$ cat src/rtl/ncl_seq_pkg.sv
// rtl/ncl_seq_pkg.sv - shared state encoding, rail constants and rail helper for ncl_add_seq
package ncl_seq_pkg;

  typedef enum logic [2:0] {
    IDLE,
    DATA_WAIT,
    NULL_WAIT,
    RESP,
    ERR
  } state_t;

  // Dual-rail pair encoding: {rail1, rail0}
  localparam logic [1:0] RAIL_NULL  = 2'b00;
  localparam logic [1:0] RAIL_DATA0 = 2'b01;
  localparam logic [1:0] RAIL_DATA1 = 2'b10;
  localparam logic [1:0] RAIL_ILL   = 2'b11;

  function automatic logic [1:0] rail_enc(input logic b);
    return b ? RAIL_DATA1 : RAIL_DATA0;
  endfunction

endpackage

$ cat src/rtl/ncl_add_seq_if.sv
// rtl/ncl_add_seq_if.sv - operand/result handshake bundle for ncl_add_seq
// master: operand producer / result consumer; slave: the sequencer.
interface ncl_add_seq_if #(
  parameter int WIDTH = 8
);
  logic             req_valid;
  logic             req_ready;
  logic [WIDTH-1:0] req_a;
  logic [WIDTH-1:0] req_b;
  logic             req_cin;
  logic             resp_valid;
  logic             resp_ready;
  logic [WIDTH-1:0] resp_sum;
  logic             resp_cout;

  modport master (
    output req_valid, req_a, req_b, req_cin, resp_ready,
    input  req_ready, resp_valid, resp_sum, resp_cout
  );

  modport slave (
    input  req_valid, req_a, req_b, req_cin, resp_ready,
    output req_ready, resp_valid, resp_sum, resp_cout
  );
endinterface

$ cat src/rtl/ncl_sync2.sv
// rtl/ncl_sync2.sv - parameterized two-flop synchronizer, async active-low reset
// Ports: clk, rst_n, i_d (async input bus), o_q (synchronized output).
module ncl_sync2 #(
  parameter int W = 1
) (
  input  logic         clk,
  input  logic         rst_n,
  input  logic [W-1:0] i_d,
  output logic [W-1:0] o_q
);
  logic [W-1:0] r_s1;
  logic [W-1:0] r_s2;

  always_ff @(posedge clk or negedge rst_n) begin
    if (!rst_n) begin
      r_s1 <= '0;
      r_s2 <= '0;
    end else begin
      r_s1 <= i_d;
      r_s2 <= r_s1;
    end
  end

  assign o_q = r_s2;
endmodule

$ cat src/rtl/ncl_add_seq.sv
// rtl/ncl_add_seq.sv - synchronous sequencer driving a dual-rail NCL ripple adder
// Ports: clk, init_n (async active-low reset), bus (ncl_add_seq_if.slave: req/resp
// handshakes), a_dr/b_dr/cin_dr (dual-rail operands out), sum_dr/cout_dr/comp_in
// (async adder results and completion in), comp_out (1 = request NULL), err/err_clr.
// Optional: NCL_SEQ_TIMEOUT_EN enables a TMO_CYCLES watchdog in DATA_WAIT/NULL_WAIT.
module ncl_add_seq
  import ncl_seq_pkg::*;
#(
  parameter int WIDTH      = 8,
  parameter int TMO_CYCLES = 255
) (
  input  logic               clk,
  input  logic               init_n,
  ncl_add_seq_if.slave       bus,
  output logic [2*WIDTH-1:0] a_dr,
  output logic [2*WIDTH-1:0] b_dr,
  output logic [1:0]         cin_dr,
  input  logic [2*WIDTH-1:0] sum_dr,
  input  logic [1:0]         cout_dr,
  input  logic               comp_in,
  output logic               comp_out,
  output logic               err,
  input  logic               err_clr
);
  localparam int SW = 2*WIDTH + 3;

  state_t             r_state;
  logic [2*WIDTH-1:0] r_a_dr, r_b_dr;
  logic [1:0]         r_cin_dr;
  logic               r_comp_out, r_req_ready, r_resp_valid, r_resp_cout, r_err;
  logic [WIDTH-1:0]   r_resp_sum;

  // Everything coming back from the adder is asynchronous to clk.
  logic [SW-1:0]      w_sync;
  logic [2*WIDTH-1:0] w_sum_s;
  logic [1:0]         w_cout_s;
  logic               w_comp_s;

  ncl_sync2 #(.W(SW)) u_sync (
    .clk   (clk),
    .rst_n (init_n),
    .i_d   ({comp_in, cout_dr, sum_dr}),
    .o_q   (w_sync)
  );

  assign {w_comp_s, w_cout_s, w_sum_s} = w_sync;

  logic               w_all_data, w_all_null, w_any_ill;
  logic [WIDTH-1:0]   w_sum_bits;
  logic [2*WIDTH-1:0] w_a_enc, w_b_enc;

  always_comb begin
    w_all_data = (w_cout_s == RAIL_DATA0) || (w_cout_s == RAIL_DATA1);
    w_all_null = (w_cout_s == RAIL_NULL);
    w_any_ill  = (w_cout_s == RAIL_ILL);
    w_sum_bits = '0;
    w_a_enc    = '0;
    w_b_enc    = '0;
    for (int i = 0; i < WIDTH; i++) begin
      if (!((w_sum_s[2*i +: 2] == RAIL_DATA0) || (w_sum_s[2*i +: 2] == RAIL_DATA1)))
        w_all_data = 1'b0;
      if (w_sum_s[2*i +: 2] != RAIL_NULL)
        w_all_null = 1'b0;
      if (w_sum_s[2*i +: 2] == RAIL_ILL)
        w_any_ill = 1'b1;
      w_sum_bits[i]     = w_sum_s[2*i+1];
      w_a_enc[2*i +: 2] = rail_enc(bus.req_a[i]);
      w_b_enc[2*i +: 2] = rail_enc(bus.req_b[i]);
    end
  end

  logic w_data_done, w_null_done, w_waiting, w_tmo, w_to_err;

  assign w_data_done = w_comp_s && w_all_data;
  assign w_null_done = !w_comp_s && w_all_null;
  assign w_waiting   = (r_state == DATA_WAIT) || (r_state == NULL_WAIT);

`ifdef NCL_SEQ_TIMEOUT_EN
  localparam int WD_W = $clog2(TMO_CYCLES + 1);
  logic [WD_W-1:0] r_wd;

  // Cleared outside the wait states and on the DATA_WAIT->NULL_WAIT hop,
  // so each wait state starts counting from zero.
  always_ff @(posedge clk or negedge init_n) begin
    if (!init_n)
      r_wd <= '0;
    else if (!w_waiting || ((r_state == DATA_WAIT) && w_data_done))
      r_wd <= '0;
    else
      r_wd <= r_wd + 1'b1;
  end

  assign w_tmo = (r_wd == WD_W'(TMO_CYCLES - 1));
`else
  assign w_tmo = 1'b0;
`endif

  // Illegal rails take priority over a simultaneous completion.
  assign w_to_err = w_waiting && (w_any_ill || w_tmo);

  always_ff @(posedge clk or negedge init_n) begin
    if (!init_n) begin
      r_state      <= IDLE;
      r_a_dr       <= '0;
      r_b_dr       <= '0;
      r_cin_dr     <= RAIL_NULL;
      r_comp_out   <= 1'b0;
      r_req_ready  <= 1'b1;
      r_resp_valid <= 1'b0;
      r_resp_sum   <= '0;
      r_resp_cout  <= 1'b0;
      r_err        <= 1'b0;
    end else if (w_to_err) begin
      r_state      <= ERR;
      r_err        <= 1'b1;
      r_a_dr       <= '0;
      r_b_dr       <= '0;
      r_cin_dr     <= RAIL_NULL;
      r_comp_out   <= 1'b0;
      r_req_ready  <= 1'b0;
      r_resp_valid <= 1'b0;
    end else begin
      case (r_state)
        IDLE: begin
          if (bus.req_valid) begin
            r_a_dr      <= w_a_enc;
            r_b_dr      <= w_b_enc;
            r_cin_dr    <= rail_enc(bus.req_cin);
            r_req_ready <= 1'b0;
            r_state     <= DATA_WAIT;
          end
        end
        DATA_WAIT: begin
          if (w_data_done) begin
            r_resp_sum  <= w_sum_bits;
            r_resp_cout <= w_cout_s[1];
            r_a_dr      <= '0;
            r_b_dr      <= '0;
            r_cin_dr    <= RAIL_NULL;
            r_comp_out  <= 1'b1;
            r_state     <= NULL_WAIT;
          end
        end
        NULL_WAIT: begin
          if (w_null_done) begin
            r_comp_out   <= 1'b0;
            r_resp_valid <= 1'b1;
            r_state      <= RESP;
          end
        end
        RESP: begin
          if (bus.resp_ready) begin
            r_resp_valid <= 1'b0;
            r_req_ready  <= 1'b1;
            r_state      <= IDLE;
          end
        end
        ERR: begin
          if (err_clr) begin
            r_err       <= 1'b0;
            r_req_ready <= 1'b1;
            r_state     <= IDLE;
          end
        end
        default: r_state <= IDLE;
      endcase
    end
  end

  assign a_dr           = r_a_dr;
  assign b_dr           = r_b_dr;
  assign cin_dr         = r_cin_dr;
  assign comp_out       = r_comp_out;
  assign err            = r_err;
  assign bus.req_ready  = r_req_ready;
  assign bus.resp_valid = r_resp_valid;
  assign bus.resp_sum   = r_resp_sum;
  assign bus.resp_cout  = r_resp_cout;
endmodule
$ cat src/flat_wrapper.sv
// flat-port wrapper written by rule: the top's interface ports become plain ports
module ncl_add_seq_flat import ncl_seq_pkg::*;
#(
  parameter int WIDTH      = 8,
  parameter int TMO_CYCLES = 255
)
  (clk, init_n, a_dr, b_dr, cin_dr, sum_dr, cout_dr, comp_in, comp_out, err, err_clr, bus_req_valid, bus_req_a, bus_req_b, bus_req_cin, bus_resp_ready, bus_req_ready, bus_resp_valid, bus_resp_sum, bus_resp_cout);
  ncl_add_seq_if #(.WIDTH(WIDTH)) bus_i ();
  input  logic clk;
  input  logic init_n;
  output logic [2*WIDTH-1:0] a_dr;
  output logic [2*WIDTH-1:0] b_dr;
  output logic [1:0] cin_dr;
  input  logic [2*WIDTH-1:0] sum_dr;
  input  logic [1:0] cout_dr;
  input  logic comp_in;
  output logic comp_out;
  output logic err;
  input  logic err_clr;
  input wire logic [$bits(bus_i.req_valid)-1:0] bus_req_valid;
  input wire logic [$bits(bus_i.req_a)-1:0] bus_req_a;
  input wire logic [$bits(bus_i.req_b)-1:0] bus_req_b;
  input wire logic [$bits(bus_i.req_cin)-1:0] bus_req_cin;
  input wire logic [$bits(bus_i.resp_ready)-1:0] bus_resp_ready;
  output wire logic [$bits(bus_i.req_ready)-1:0] bus_req_ready;
  output wire logic [$bits(bus_i.resp_valid)-1:0] bus_resp_valid;
  output wire logic [$bits(bus_i.resp_sum)-1:0] bus_resp_sum;
  output wire logic [$bits(bus_i.resp_cout)-1:0] bus_resp_cout;
  assign bus_i.req_valid = bus_req_valid;
  assign bus_i.req_a = bus_req_a;
  assign bus_i.req_b = bus_req_b;
  assign bus_i.req_cin = bus_req_cin;
  assign bus_i.resp_ready = bus_resp_ready;
  assign bus_req_ready = bus_i.req_ready;
  assign bus_resp_valid = bus_i.resp_valid;
  assign bus_resp_sum = bus_i.resp_sum;
  assign bus_resp_cout = bus_i.resp_cout;
  ncl_add_seq #(.WIDTH(WIDTH), .TMO_CYCLES(TMO_CYCLES)) u_core (.clk(clk), .init_n(init_n), .bus(bus_i), .a_dr(a_dr), .b_dr(b_dr), .cin_dr(cin_dr), .sum_dr(sum_dr), .cout_dr(cout_dr), .comp_in(comp_in), .comp_out(comp_out), .err(err), .err_clr(err_clr));
endmodule
$ cat config.mk
export PLATFORM = asap7
export DESIGN_NAME = ncl_add_seq_flat
export DESIGN_NICKNAME = d
export VERILOG_FILES = /design/src/rtl/ncl_seq_pkg.sv /design/src/rtl/ncl_add_seq_if.sv /design/src/rtl/ncl_sync2.sv /design/src/rtl/ncl_add_seq.sv /design/src/flat_wrapper.sv
export SDC_FILE = /design/constraint.sdc
export NUM_CORES = 1
export LEC_CHECK = 0
export ABC_AREA = 0
export BUFFER_PORTS_ARGS = -buffer_cell BUFx2_ASAP7_75t_R
export CAP_MARGIN = 25
export CORE_ASPECT_RATIO = 1.4
export CORE_UTILIZATION = 50
export CORNER = WC
export DETAILED_ROUTE_END_ITERATION = 6
export GPL_ROUTABILITY_DRIVEN = 0
export PLACE_DENSITY = 0.75
export RECOVER_POWER = 50
export REMOVE_ABC_BUFFERS = 1
export SETUP_SLACK_MARGIN = 5.0
export SLEW_MARGIN = 20
export SYNTH_ARGS = -nofsm -noshare
export SYNTH_HDL_FRONTEND = slang
export SYNTH_HIERARCHICAL = 1
export SYNTH_MINIMUM_KEEP_SIZE = 0
export SYNTH_SLANG_ARGS = --single-unit
$ cat constraint.sdc
# times in ps, capacitances in fF
create_clock -name clk -period 604 [get_ports clk]
set_clock_uncertainty 15 [all_clocks]
set_input_delay 90.6 -clock clk [delete_from_list [all_inputs] [get_ports clk]]
set_output_delay 90.6 -clock clk [all_outputs]
set_load 2 [all_outputs]
==> qor.csv, run 1 <==
metric,value,unit
hold_path.class,primary input to register,
routedWlPerCell,1.49,um
vias,3656,
yosys.area_share.simple,14.1,%
antenna_left,0,
path_buf_inv,2,
endpoint_kind,register,
initial_core_util,51.2,%
ys_ff_latch,88,
holdWs,6.28,ps
synth_flop_cell,DFFASRHQNx1,
slew_violations,54,
p_leak,0.648,uW
violations,max-slew violations,
clock_sink_count,88,
num-nets-final,599,
max_freq,1880,MHz
port_buffers,87,
ctsResizeCount,0,
pwr-share-comb,46.6,%
grt_max_degree,54,
cts_tree,done,
grt_usage,7.73,%
drv_cap,0,
syn2layout_area_growth,30.4,%
synthDistinctLibCells,36,
grt_pass1_wl,1570,um
total_power,464,uW
syn_avg_cell_area,0.162,um2
placementRows,45,
fin_crit,532,ps
outcome,finished with violations,
cp-start-kind,register,
critPathMaxStageDelay,124,ps
coreArea,107,um2
p_clk_share,16.3,%
cp_data_required_time,656,ps
drcViolationCount,0,
swShare,40.4,%
grt_pass1_vias,3591,
cts_post_setup_buffers_inserted,0,
grt-ovfl-total,0,
cts_made_buffers,9,
synth_xor_area_share,0.293,%
tightest_slew,338,ps
hold_viol,0,
crit_chain,"INVx3, AO222x2, OR4x2, OR3x1, AO32x1, INVx1",
synthCells,339,
die_h,14.4,um
placedCellCount,594,
yosys.area_share.adder,0,%
first_pass_iters,4,
fin_cells,653,
io_pins,88,
synth_compound_area_share,12.6,%
rsz0062_at_grt,no,
cts-root-buf,BUFx4,
yosys_warnings,34,
clkSlewWorstSetupHoldPaths,43,ps
viasPerCell,5.60,
dp_hpwl,709,um
clock_latency,94,ps
dieWidth,10.8,um
n_antenna_cell,0,
clockBufferDepth,2,
p_switching,187,uW
synth_area,54.8,um2
pwr-share-seq,37.0,%
async_flop_share,100,%
h-tree-depth,3,
setup-violations-final,0,
cts_hold_buf,33,
nFillCells,584,
crit_type,register to register,
peakVddDrop,2.20,mV
drive_gt1_share,39.8,%
slew_headroom,-5.64,%
wirelength,972,um
fin_crit_sh,88.1,%
intPower,276,uW
critical_path.top_delay_family,simple AND/OR/NAND/NOR gates,
cp.arrival,585,ps
setup_tns,0,ps
worst_path_max_delay_cell,OR3x1,
dr.first_iter.drc_count,52,
ys_seq_area_share,60.9,%
dieArea,156,um2
pwr_density_cell,6500,mW/mm2
worstPathMaxFanout,17,
synth_comb_area_leader,simple AND/OR/NAND/NOR gates,
==> cells in the mapped netlist (4+ instances only) <==
cell type	count	share of area (%)
OA21x2	13	2.4
OR3x1	23	3.7
OAI21x1	18	3.8
BUFx2	4	0.53
AO21x1	20	3.2
OR2x2	5	0.80
NAND2x1	13	2.1
AND3x1	21	3.4
DFFASRHQNx1	88	61
INVx3	38	5.1
BUFx3	4	0.64
INVx1	52	4.2
==> state kept, by name, summed over array words and instances (netlist names) <==
signal,cells
u_core/err,1
u_core/comp_out,1
u_core/cin_dr,2
u_core/bus.resp_sum,8
u_core/bus.resp_cout,1
u_core/u_sync/r_s1,19
u_core/bus.resp_valid,1
u_core/r_state,3
u_core/bus.req_ready,1
u_core/u_sync/o_q,19
u_core/b_dr,16
u_core/a_dr,16
==> per-layer routing <==
metal  vias up  wire, um  global-route usage [%]
M1        1409         -                       -
M2        1987       302                    13.8
M3         193       543                    17.5
M4          67        61                    2.20
M5           0        64                    4.15
M6           0         0                       0
M7           -         0                       0
==> stage by stage <==
| step | setup slack (ps) | utilization (%) | area (um2) |
|---|---|---|---|
| 2_1_floorplan | 94.6 | - | 57.1 |
| 3_3_place_gp | 86.3 | 62.2 | 66.6 |
| 3_5_place_dp | 80.8 | 62.2 | 66.6 |
| 4_1_cts | 73.0 | 66.2 | 70.8 |
| 5_1_grt | 60.9 | 66.8 | 71.4 |
| 6_report | 71.8 | 66.8 | 71.4 |
==> kinds of logic (layout without fill, tap and decap cells) <==
group / Yosys count / in the layout
flops: 88 / 88
buf+inv: 103 / 241
simple gates: 81 / 81
compound gates: 64 / 64
xor+xnor: 1 / 1
other cells: 2 / 88
==> final cells by class <==
class / count / area [um2] / share of cell area, %
Clock buffer: 9 / 0.919 / 1.29
Tap cell: 90 / 2.62 / 3.67
Clock inverter: 7 / 0.889 / 1.25
Tie cell: 88 / 3.85 / 5.39
Inverter: 90 / 5.04 / 7.06
Sequential cell: 88 / 33.4 / 46.7
Timing Repair Buffer: 135 / 9.91 / 13.9
Multi-Input combinational cell: 146 / 14.8 / 20.7
==> worst min-delay path: stages <==
cell	delay [ps]
BUFx2	21
OR3x1	22
OAI21x1	11
==> power by group through the flow <==
stage,Clock [uW],Sequential (uW),Combinational [uW]
4_1_cts,76.6,172,216
3_5_place_dp,0,176,213
2_1_floorplan,0,175,154
3_3_place_gp,0,175,210
5_1_grt,80.9,174,227
6_report,75.9,172,216
==> path summary, 6_finish.rpt <==
path                                                   end  slack, ps  depth (start not counted)                            start
setup / recovery               u_core/comp_out$_DFFE_PN0P_         72                          6   u_core/u_sync/o_q[5]$_DFF_PN0_
hold / removal                 u_core/b_dr[12]$_DFFE_PN0P_          6                          3                     bus_req_b[6]
setup reg to reg               u_core/comp_out$_DFFE_PN0P_         72                          6   u_core/u_sync/o_q[5]$_DFF_PN0_
max in group asynchronous  u_core/u_sync/r_s1[1]$_DFF_PN0_        271                          2                           init_n
min in group asynchronous  u_core/u_sync/o_q[14]$_DFF_PN0_         49                          1                           init_n
hold reg to reg             u_core/u_sync/o_q[6]$_DFF_PN0_         51                          1  u_core/u_sync/r_s1[6]$_DFF_PN0_
==> layout by cell type (no fill, tap or decap), types with 3 or more instances in the layout <==
cell / synthesis / final
OA21x2: 13 / 13
INVx1: 52 / 52
AND3x1: 21 / 21
AO21x1: 20 / 20
OR3x1: 23 / 23
AND4x1: 3 / 3
INVx4: 0 / 4
DFFASRHQNx1: 88 / 88
NAND2x2: 3 / 3
NAND2x1: 13 / 13
BUFx4: 0 / 9
TIEHIx1: 2 / 88
OAI21x1: 18 / 18
OR2x2: 5 / 5
AO32x1: 3 / 3
AO22x1: 3 / 3
INVx3: 38 / 39
BUFx2: 4 / 134
Power figures use the tool's default switching activity.
==> run 2, diff against run 1 <==
- PLACE_DENSITY: 0.75 -> 0.74
==> qor.csv, run 2 (synthesis gave the netlist of run 1 again) <==
metric,value,unit,change
slew_headroom,-31.4,%,-26 points
tightest_slew,421,ps,+82.5 ps
placementRows,45,,unchanged
setup_tns,0,ps,unchanged
io_pins,88,,unchanged
intPower,286,uW,+3.5%
initial_core_util,51.2,%,unchanged
clkSlewWorstSetupHoldPaths,39,ps,-4 ps
setup_slack,75.1,ps,+3.27 ps
clock_latency,94,ps,about the same
cp_data_required_time,656,ps,about the same
h-tree-depth,3,,unchanged
pwr-share-seq,36.7,%,-0.3 points
dr.first_iter.drc_count,70,,+35%
clock_sink_count,88,,unchanged
grt_usage,7.52,%,-0.21 points
nFillCells,588,,+0.68%
regArea,33.4,um2,unchanged
antenna_left,0,,unchanged
hold_viol,0,,unchanged
grt_pass1_wl,1520,um,-3.5%
grt-ovfl-total,0,,unchanged
viasPerCell,5.54,,-1.1%
cp.arrival,581,ps,-4 ps
max_freq,1890,MHz,+0.62%
multiInputGateArea,14.8,um2,unchanged
p_switching,182,uW,-2.9%
coreArea,107,um2,unchanged
dieWidth,10.8,um,unchanged
p_clk_share,17.2,%,+0.9 points
fin_crit,529,ps,-3.27 ps
rsz0062_at_grt,no,,
hold_path.class,primary input to register,,
drv_cap,0,,unchanged
n_antenna_cell,0,,unchanged
detailed_place.area,66.5,um2,about the same
dp_slack,83.5,ps,+2.65 ps
cp-start-kind,register,,
final_area,71.0,um2,-0.59%
crit_type,register to register,,
slew_violations,66,,+22%
busiest_layer,M3,,
final_cell_mix,"BUFx2, DFFASRHQNx1, TIEHIx1",,
ctsResizeCount,0,,unchanged
cts-root-buf,BUFx4,,
num-nets-final,594,,-0.83%
outcome,finished with violations,,
dieArea,156,um2,unchanged
setup-violations-final,0,,unchanged
violations,max-slew violations,,
layout_commonest_cell,BUFx2,,
cts_made_buffers,9,,unchanged
use_m4,2.25,%,+0.050 points
total_power,469,uW,+0.95%
pwr-share-comb,46.1,%,-0.5 points
dp_hpwl,692,um,-2.4%
p_leak,0.647,uW,-0.15%
worstPathMaxFanout,13,,-4
cts_tree,done,,
routedWlPerCell,1.46,um,-1.8%
drcViolationCount,0,,unchanged
swShare,38.8,%,-1.5 points
grt_max_degree,66,,+22%
drive_gt1_share,39.2,%,-0.54 points
grt_util_m3,16.4,%,-1.1 points
pwr_density_cell,6600,mW/mm2,+1.5%
port_buffers,87,,unchanged
vias,3588,,-1.9%
fin_crit_sh,87.6,%,-0.54 points
m2_usage,13.6,%,-0.15 points
first_pass_iters,4,,unchanged
clockBufferDepth,2,,unchanged
die_h,14.4,um,unchanged
peakVddDrop,2.77,mV,+26%
grt_pass1_vias,3436,,-4.3%
endpoint_kind,register,,
wirelength,947,um,-2.6%
syn2layout_area_growth,29.6,%,
run 2: layout make-up:
class                           instances  area share, %
Clock buffer                           13           2.07
Clock inverter                          3          0.390
Inverter                               90           7.11
Multi-Input combinational cell        146           20.9
Sequential cell                        88           47.0
Tap cell                               90           3.70
Tie cell                               88           5.42
Timing Repair Buffer                  130           13.5
run 2: metal layers:
layer | vias to the layer above | wire length (um)
M1 | 1399 | -
M7 | - | 0
M6 | 0 | 0
M2 | 1937 | 306
M4 | 66 | 60
M5 | 0 | 65
M3 | 186 | 514
run 2: path summary, 6_finish.rpt:
kind / slack, ps / depth (start not counted) / endpoint / start
setup / recovery: 75 / 7 / u_core/bus.resp_sum[5]$_DFFE_PN0P_ / u_core/u_sync/o_q[5]$_DFF_PN0_
hold / removal: 8 / 3 / u_core/a_dr[8]$_DFFE_PN0P_ / bus_req_a[4]
setup reg to reg: 75 / 7 / u_core/bus.resp_sum[5]$_DFFE_PN0P_ / u_core/u_sync/o_q[5]$_DFF_PN0_
hold reg to reg: 52 / 1 / u_core/u_sync/o_q[5]$_DFF_PN0_ / u_core/u_sync/r_s1[5]$_DFF_PN0_
max in group asynchronous: 261 / 2 / u_core/u_sync/o_q[8]$_DFF_PN0_ / init_n
min in group asynchronous: 74 / 1 / u_core/b_dr[0]$_DFFE_PN0P_ / init_n
run 2: what timing repair did:
| item | in CTS | in global routing |
|---|---|---|
| hold buffers | 19 | 19 |
| endpoints found under the hold margin | 19 | 19 |
| setup buffers | 0 | 0 |
| setup endpoints to repair | 0 | 0 |
run 2: critical path, cell delays in order (launching register included):
cell and delay (ps):
DFFASRHQNx1 98, INVx3 16, AO222x2 65, OR4x2 91, OR3x1 79, BUFx2 72
NAND2x1 28, OA21x2 35
run 2: metrics by stage:
step	std cells	utilization, %	hold slack (ps)
global placement	594	62.2	59.4
global route	648	66.4	1.01
finish	648	66.4	8.06
floorplan	412	-	32.8
detailed placement	594	62.2	59.8
CTS	629	65.1	0.923
run 2: power groups by stage:
stage               combinational, uW  sequential, uW  clock [uW]
global placement                  209             175           0
floorplan                         154             175           0
detailed placement                212             175           0
CTS                               215             172        81.7
finish                            216             172        80.8
global route                      226             174        86.1
==> run 3, diff against run 2 <==
- CORE_UTILIZATION: 50 -> 55
- PLACE_DENSITY: 0.74 -> 0.8
==> qor.csv, run 3 (synthesis gave the netlist of run 1 again) <==
metric,value,unit,change
dr.first_iter.drc_count,47,,-33%
vias,3602,,+0.39%
drive_gt1_share,39.4,%,+0.11 points
grt_max_degree,50,,-24%
intPower,290,uW,+1.3%
holdWs,7.71,ps,-0.350 ps
routedWlPerCell,1.47,um,+0.47%
crit_type,register to register,,
dp_hpwl,697,um,+0.80%
rsz0062_at_grt,no,,
clock_sink_count,88,,unchanged
cts_post_setup_buffers_inserted,0,,unchanged
clockBufferDepth,2,,unchanged
dp_slack,86.3,ps,+2.80 ps
fin_crit,530,ps,+1.29 ps
pwr_density_cell,6640,mW/mm2,+0.62%
crit_start,u_core/u_sync/o_q[11]$_DFF_PN0_,,
first_pass_iters,4,,unchanged
outcome,"complete, no violations",,
nFillCells,491,,-16%
viasPerCell,5.58,,+0.86%
n_antenna_cell,0,,unchanged
regToRegEndpoint,u_core/a_dr[7]$_DFFE_PN0P_,,
max_freq,1890,MHz,-0.24%
cts-root-buf,BUFx4,,
coreArea,97.2,um2,-9.1%
wirelength,947,um,unchanged
regArea,33.4,um2,unchanged
dieArea,144,um2,-7.6%
grt_pass1_wl,1520,um,+0.20%
slew_violations,0,,-100%
slew_headroom,2.13,%,+34 points
tightest_slew,313,ps,-107 ps
grt_usage,8.23,%,+0.71 points
h-tree-depth,3,,unchanged
clkSlewWorstSetupHoldPaths,41,ps,+2 ps
multiInputGateArea,14.8,um2,unchanged
final_cell_mix,"BUFx2, DFFASRHQNx1, TIEHIx1",,
p_leak,0.651,uW,+0.60%
cp-start-kind,register,,
clock_latency,94,ps,about the same
cp_data_required_time,655,ps,about the same
cts_tree,done,,
rr_worst_depth,7,,unchanged
initial_core_util,56.4,%,+5.1 points
pwr-share-seq,36.3,%,-0.4 points
p_clk_share,18.2,%,+1.0 points
peakVddDrop,3.62,mV,+31%
endpoint_kind,register,,
io_pins,88,,unchanged
port_buffers,87,,unchanged
setup_slack,73.8,ps,-1.29 ps
regToRegSetupSlack,74,ps,about the same
cts_made_buffers,9,,unchanged
hold_path.class,primary input to register,,
dieWidth,10.4,um,-3.8%
rr_startpoint,u_core/u_sync/o_q[11]$_DFF_PN0_,,
grt_pass1_vias,3375,,-1.8%
grt-ovfl-total,0,,unchanged
placementRows,43,,-4.4%
layout_commonest_cell,BUFx2,,
pwr-share-comb,45.5,%,-0.6 points
hold_viol,0,,unchanged
syn2layout_area_growth,30.1,%,
drcViolationCount,0,,unchanged
die_h,13.8,um,-4.0%
cp.arrival,581,ps,about the same
num-nets-final,595,,+0.17%
drv_cap,0,,unchanged
swShare,38.6,%,-0.18 points
worstSetupEndpoint,u_core/a_dr[7]$_DFFE_PN0P_,,
ctsResizeCount,0,,unchanged
antenna_left,0,,unchanged
worstPathMaxFanout,16,,+3
setup_tns,0,ps,unchanged
fin_crit_sh,87.8,%,+0.21 points
setup-violations-final,0,,unchanged
p_switching,183,uW,+0.55%
run 3: cell count changes in the layout (fill, tap and decap cells not counted), sizes merged:
cell,change
CKINVDC,+1
run 3: timing repair:
action | in CTS | in global routing
setup endpoints to repair | 0 | 0
hold buffers | 19 | 19
endpoints found under the hold margin | 19 | 19
run 3: worst min path at each step:
| stage | from | cells past startpoint | end |
|---|---|---|---|
| after floorplan | init_n | 0 | u_core/bus.req_ready$_DFFE_PN1P_ |
| after global routing | bus_req_a[5] | 3 | u_core/a_dr[10]$_DFFE_PN0P_ |
| after global placement | u_core/u_sync/r_s1[15]$_DFF_PN0_ | 1 | u_core/u_sync/o_q[15]$_DFF_PN0_ |
| after detailed placement | u_core/u_sync/r_s1[0]$_DFF_PN0_ | 1 | u_core/u_sync/o_q[0]$_DFF_PN0_ |
| after CTS | sum_dr[4] | 2 | u_core/u_sync/r_s1[4]$_DFF_PN0_ |
| final | bus_req_b[5] | 3 | u_core/b_dr[10]$_DFFE_PN0P_ |
run 3: power by group through the flow:
stage                     Sequential [uW]  Clock [uW]  Combinational [uW]
after floorplan                       175           0                 154
after global placement                175           0                 209
after detailed placement              175           0                 213
after CTS                             172        86.6                 215
after global routing                  174        91.2                 226
final                                 172        86.0                 216
run 3: final cells by class:
| cell class | count | share of cell area, % |
|---|---|---|
| Sequential cell | 88 | 46.8 |
| Tie cell | 88 | 5.40 |
| Inverter | 90 | 7.08 |
| Clock buffer | 12 | 2.15 |
| Multi-Input combinational cell | 146 | 20.8 |
| Clock inverter | 4 | 0.818 |
| Tap cell | 86 | 3.52 |
| Timing Repair Buffer | 131 | 13.4 |
run 3: worst max-delay path, stage by stage (launching register included):
cell and delay (ps):
DFFASRHQNx1 99, INVx3 17, AO222x2 63, OR4x2 90
AO211x2 59, NAND2x2 57, BUFx3 61, AO21x1 36
run 3: stage by stage:
stage	utilization, %	instance area [um2]	cells	power (uW)
global route	73.3	71.3	645	492
global placement	68.4	66.5	591	384
CTS	72.0	70.0	626	474
floorplan	-	57.1	412	329
detailed placement	68.4	66.5	591	388
finish	73.3	71.3	645	474
run 3: layer usage:
layer	global-route usage [%]	routed length (um)	vias up
M1	-	-	1401
M2	16.3	285	1896
M3	17.3	523	234
M4	2.48	88	71
M5	4.44	49	0
M6	0	0	0
M7	0	0	-
